<file path="config.mk">
export PLATFORM = ihp-sg13g2
export DESIGN_NAME = receive_check
export DESIGN_NICKNAME = d
export VERILOG_FILES = /design/src/rtl/receive_check_pkg.sv /design/src/rtl/receive_check_hc280.sv /design/src/rtl/receive_check.sv
export SDC_FILE = /design/constraint.sdc
export NUM_CORES = 1
export LEC_CHECK = 0
export BUFFER_PORTS_ARGS = -buffer_cell sg13g2_buf_2
export CAP_MARGIN = 10
export CORE_MARGIN = 20
export CORE_UTILIZATION = 30
export CTS_CLUSTER_DIAMETER = 40
export DETAILED_ROUTE_END_ITERATION = 8
export HOLD_SLACK_MARGIN = 0.05
export PLACE_DENSITY = 0.5
export SLEW_MARGIN = 25
export SYNTH_ARGS = -nofsm -noshare
export SYNTH_HDL_FRONTEND = slang
export SYNTH_SLANG_ARGS = --single-unit
</file>
<file path="constraint.sdc">
create_clock -name clk -period 4.7 [get_ports clk]
set_clock_uncertainty 0.1 [all_clocks]
set_input_delay 0.94 -clock clk [delete_from_list [all_inputs] [get_ports clk]]
set_output_delay 0.94 -clock clk [all_outputs]
set_load 0.1 [all_outputs]
</file>
<file path="src/rtl/receive_check_pkg.sv">
// receive_check_pkg: shared state encoding and default payload width
package receive_check_pkg;
  localparam int DATA_W_DEF = 9;
  typedef enum logic [1:0] {
    HUNT   = 2'd0,
    VERIFY = 2'd1,
    LOCKED = 2'd2
  } state_t;
endpackage

</file>
<file path="src/rtl/receive_check_hc280.sv">
// hc280: 9-bit odd/even parity generator in the style of the 74HC280
module hc280 (
  input  logic [8:0] d,
  output logic       odd,
  output logic       even
);
  assign odd  = ^d;
  assign even = ~odd;
endmodule

</file>
<file path="src/rtl/receive_check.sv">
// receive_check: parity and sequence checker for the transmit {parity, count} word
module receive_check
  import receive_check_pkg::*;
#(
  parameter int DATA_W     = DATA_W_DEF,
  parameter int LOCK_COUNT = 4,
  parameter int LOSS_COUNT = 3,
  parameter int ERR_W      = 16
) (
  input  logic              clk,
  input  logic              clear,
  input  logic              valid,
  input  logic [DATA_W:0]   data_in,
  output logic [DATA_W-1:0] word_out,
  output logic              word_valid,
  output logic              locked,
  output logic              parity_err,
  output logic              seq_err,
  output logic [ERR_W-1:0]  err_count
);
  localparam int RUN_W  = $clog2(LOCK_COUNT + 1);
  localparam int MISS_W = $clog2(LOSS_COUNT + 1);
  state_t            state;
  logic [DATA_W-1:0] exp;
  logic [RUN_W-1:0]  run;
  logic [MISS_W-1:0] miss;
  logic [DATA_W-1:0] payload;
  logic              odd, even, par_ok, match, in_lock, fwd, perr, serr;
  logic [RUN_W-1:0]  run_inc;
  logic [MISS_W-1:0] miss_inc;
  assign payload  = data_in[DATA_W-1:0];
  generate
    if (DATA_W == 9) begin : g_hc280
      hc280 u_hc280 (.d(payload), .odd(odd), .even(even));
    end else begin : g_xor
      assign odd  = ^payload;
      assign even = ~odd;
    end
  endgenerate
  assign par_ok   = data_in[DATA_W] ? odd : even;
  assign match    = payload == exp;
  assign in_lock  = state == LOCKED;
  assign fwd      = valid && par_ok && in_lock;
  assign perr     = valid && !par_ok;
  assign serr     = fwd && !match;
  assign run_inc  = run + RUN_W'(1);
  assign miss_inc = miss + MISS_W'(1);
  // lock state machine: hunt, verify a run of in-sequence words, then flywheel
  always_ff @(posedge clk) begin
    if (clear) begin
      state      <= HUNT;
      exp        <= '0;
      run        <= '0;
      miss       <= '0;
      locked     <= 1'b0;
      parity_err <= 1'b0;
      seq_err    <= 1'b0;
    end else begin
      parity_err <= perr;
      seq_err    <= serr;
      if (valid) begin
        unique case (state)
          HUNT: if (par_ok) begin
            state <= VERIFY;
            exp   <= payload + DATA_W'(1);
            run   <= RUN_W'(1);
          end
          VERIFY: if (!par_ok) begin
            state <= HUNT;
            run   <= '0;
          end else begin
            exp <= payload + DATA_W'(1);
            run <= match ? run_inc : RUN_W'(1);
            if (match && run_inc == RUN_W'(LOCK_COUNT)) begin
              state  <= LOCKED;
              locked <= 1'b1;
              miss   <= '0;
            end
          end
          LOCKED: begin
            exp <= exp + DATA_W'(1);
            if (par_ok && match) miss <= '0;
            else if (miss_inc == MISS_W'(LOSS_COUNT)) begin
              state  <= HUNT;
              locked <= 1'b0;
              run    <= '0;
              miss   <= '0;
            end else miss <= miss_inc;
          end
          default: state <= HUNT;
        endcase
      end
    end
  end
  // datapath: forward good words while locked and keep a saturating error tally
  always_ff @(posedge clk) begin
    if (clear) begin
      word_out   <= '0;
      word_valid <= 1'b0;
      err_count  <= '0;
    end else begin
      word_valid <= fwd;
      if (fwd) word_out <= payload;
      if ((perr || serr) && !(&err_count)) err_count <= err_count + ERR_W'(1);
    end
  end
endmodule
</file>
==> qor.txt <==
Max Clock Freq: 366.5 MHz
site row count: 33
Final nets: 436
die height: 167.9 um
Synth Instances: 324
fraction of layout cells with a size suffix above 1: 0.1226
worst min-delay path category: flip-flop to flip-flop
internal power: 0.0006629 W
Wirelength per Cell: 23.29 um
DIE AREA: 28180 um^2
Seq cells post-synth: 45
commonest non-fill, non-tap cells in the layout: dfrbpq_1 (45), tiehi (45), nand2_1 (41), buf_2 (41), a21oi_1 (40)
Clock power frac: 0.187
core region area: 15930 um^2
number of setup buffers added after CTS: 0
clock-pin slew on the worst setup and hold paths: 50 ps
gr usage total: 0.04879
DRC viols: 0
Hold Violations, Final: 0
Hold-fix buffers, CTS: 0
DR WL Metal3: 4594 um
CP max FO: 8
Metal4 wire length: 122 um
post_cts resized: 0
synth unique cells: 29
Slew Limit Fails: 0
VDD IR max: 0.001457 V
vias: 2426
clock tree buffer depth: 2
DRT iter0 DRCs: 95
filler cell count: 1069
port buffer count: 41
wl on Metal2: 5157 um
IO Pins: 42
initial antenna violation count: 0
Routed Antenna Nets: 0
sequential share of power: 0.650
Final setup viols: 0
Slew @ Worst Pin: 559.9 ps
P_sw: 0.0001937 W
Final period util: 0.5805
largest net degree at the start of global routing: 9
drt total wl: 9875 um
vias in the first global route: 2476
CTS tree: built
Worst Setup Path Type: primary input to flip-flop
CP arrival: 2740 ps
starting density of the core: 0.3079
H-tree levels: 3
final worst-path setup slack: 1972 ps
Post-Place Worst Slack: 1767 ps
first-pass detailed-route iteration total: 4
clock sink count: 45
DP Area: 5612 um^2
Area Growth Syn to Fin: 17.43%
die width: 167.9 um
RSZ-0062 raised after global routing: no
Comb power frac: 0.163
Setup crit start kind: primary input
PD cells: 148.9 nW/um^2
Root Buffer: buf_4
crit end category: flip-flop
Hold Startpoint: locked
DP HPWL: 7705 um
post-DR vias/cell: 5.722
Top FF cell, synth: dfrbpq_1
fraction of the yosys area taken by sequential cells: 0.4495
CP startpoint: data_in[6]
Mapped Avg Cell Area: 15.14 um^2
max-fanout violation count: 0
min cycle time layout: 2728 ps
Critical R2R Launch: err_count[1]
status: complete, no violations
Rel. slew slack: 0.7767
num tapcells: 0
Net Sw Frac: 0.2260
Highest Signal Layer: Metal4
Design Area, Final: 5759 um^2
Setup TNS: 0 ps
dpl cells: 412
WP data required: 4710 ps
TritonCTS buffer count: 9
grt ovf: 0
worst skew pair latency: 230 ps
Finished Layout Cells: 424
Ys Warns: 1
global-route wire length before repair: 15600 um
Mapped Area: 4904 um^2
maximum capacitance violations: 0
# diodes: 0
P_leak: 646.8 nW
gpl congestion: 0.4818
[metal layers]
layer   up-vias  global-route usage
Metal5        -                   0
Metal4        0                   0
Metal3       33             0.08265
Metal2     1071              0.1162
Metal1     1322                   -
[flip-flops by register name, indices dropped and copies added (netlist names)]
register and flops:
word_valid 1, exp 9, state 2, miss 2, locked 1, parity_err 1
word_out 9, run 3, seq_err 1, err_count 16
[path summary, 6_finish.rpt]
path | end | slack [ps] | cells after the start
max reg2reg | err_count[1] | 2190 | 9
max | err_count[1] | 1970 | 10
min | locked | 190 | 2
min reg2reg | locked | 190 | 2
[worst max-delay path, cell delays in order]
cell      delay [ps]
buf_2             90
xor2_1           110
nor4_1           170
nand4_1          170
a221oi_1         500
buf_1            230
buf_1            170
buf_1            190
or3_1            120
a21oi_1           50
[cell usage after synthesis (all sizes together) (4+ instances only)]
library cell,count,share of area
a21o,5,0.013
a21oi,40,0.074
a221oi,4,0.012
a22oi,5,0.011
and2,4,0.0074
buf,16,0.025
dfrbpq,45,0.45
inv,15,0.017
mux2,7,0.026
nand2,42,0.063
nand2b,4,0.0074
nand3,13,0.024
nand4,10,0.022
nor2,21,0.032
nor3,11,0.020
nor4,7,0.016
o21ai,25,0.046
or2,4,0.0074
or3,13,0.034
or4,4,0.012
xnor2,12,0.036
xor2,12,0.036
[power by group through the flow]
stage          Sequential, W  Combinational, W  Clock [W]
5_1_grt             0.000559          0.000152   0.000185
6_report            0.000557          0.000139   0.000161
3_5_place_dp        0.000565          0.000138          0
4_1_cts             0.000557          0.000138   0.000170
2_1_floorplan       0.000576         0.0000906          0
3_3_place_gp        0.000565          0.000137          0
[layout make-up]
class / count / area, um^2 / area share
Multi-Input combinational cell: 247 / 2489 / 0.4323
Inverter: 15 / 81.65 / 0.01418
Clock inverter: 3 / 16.33 / 0.002836
Clock buffer: 9 / 130.6 / 0.02268
Tie cell: 45 / 326.6 / 0.05671
Timing Repair Buffer: 60 / 509.8 / 0.08853
Sequential cell: 45 / 2205 / 0.3828
[metrics by stage]
step / hold slack (ps) / util / total power, W
6_report: 194.3 / 0.3616 / 0.0008572
5_1_grt: 220.1 / 0.3616 / 0.0008955
4_1_cts: 201.1 / 0.3616 / 0.0008651
3_5_place_dp: 188.9 / 0.3524 / 0.0007021
3_3_place_gp: 184.3 / 0.3524 / 0.0007024
2_1_floorplan: 181.8 / - / 0.0006663
[cell families after synthesis]
family                    count (synthesis)  synth area share
buffers and inverters                    31           0.04144
DFF                                      45            0.4495
other                                     1          0.001480
and+or+nand+nor                         137            0.2545
xor gates and xnor gates                 24           0.07103
AOI/OAI and AO/OA                        79            0.1561
muxes                                     7           0.02590
Power figures use the tool's default switching activity.
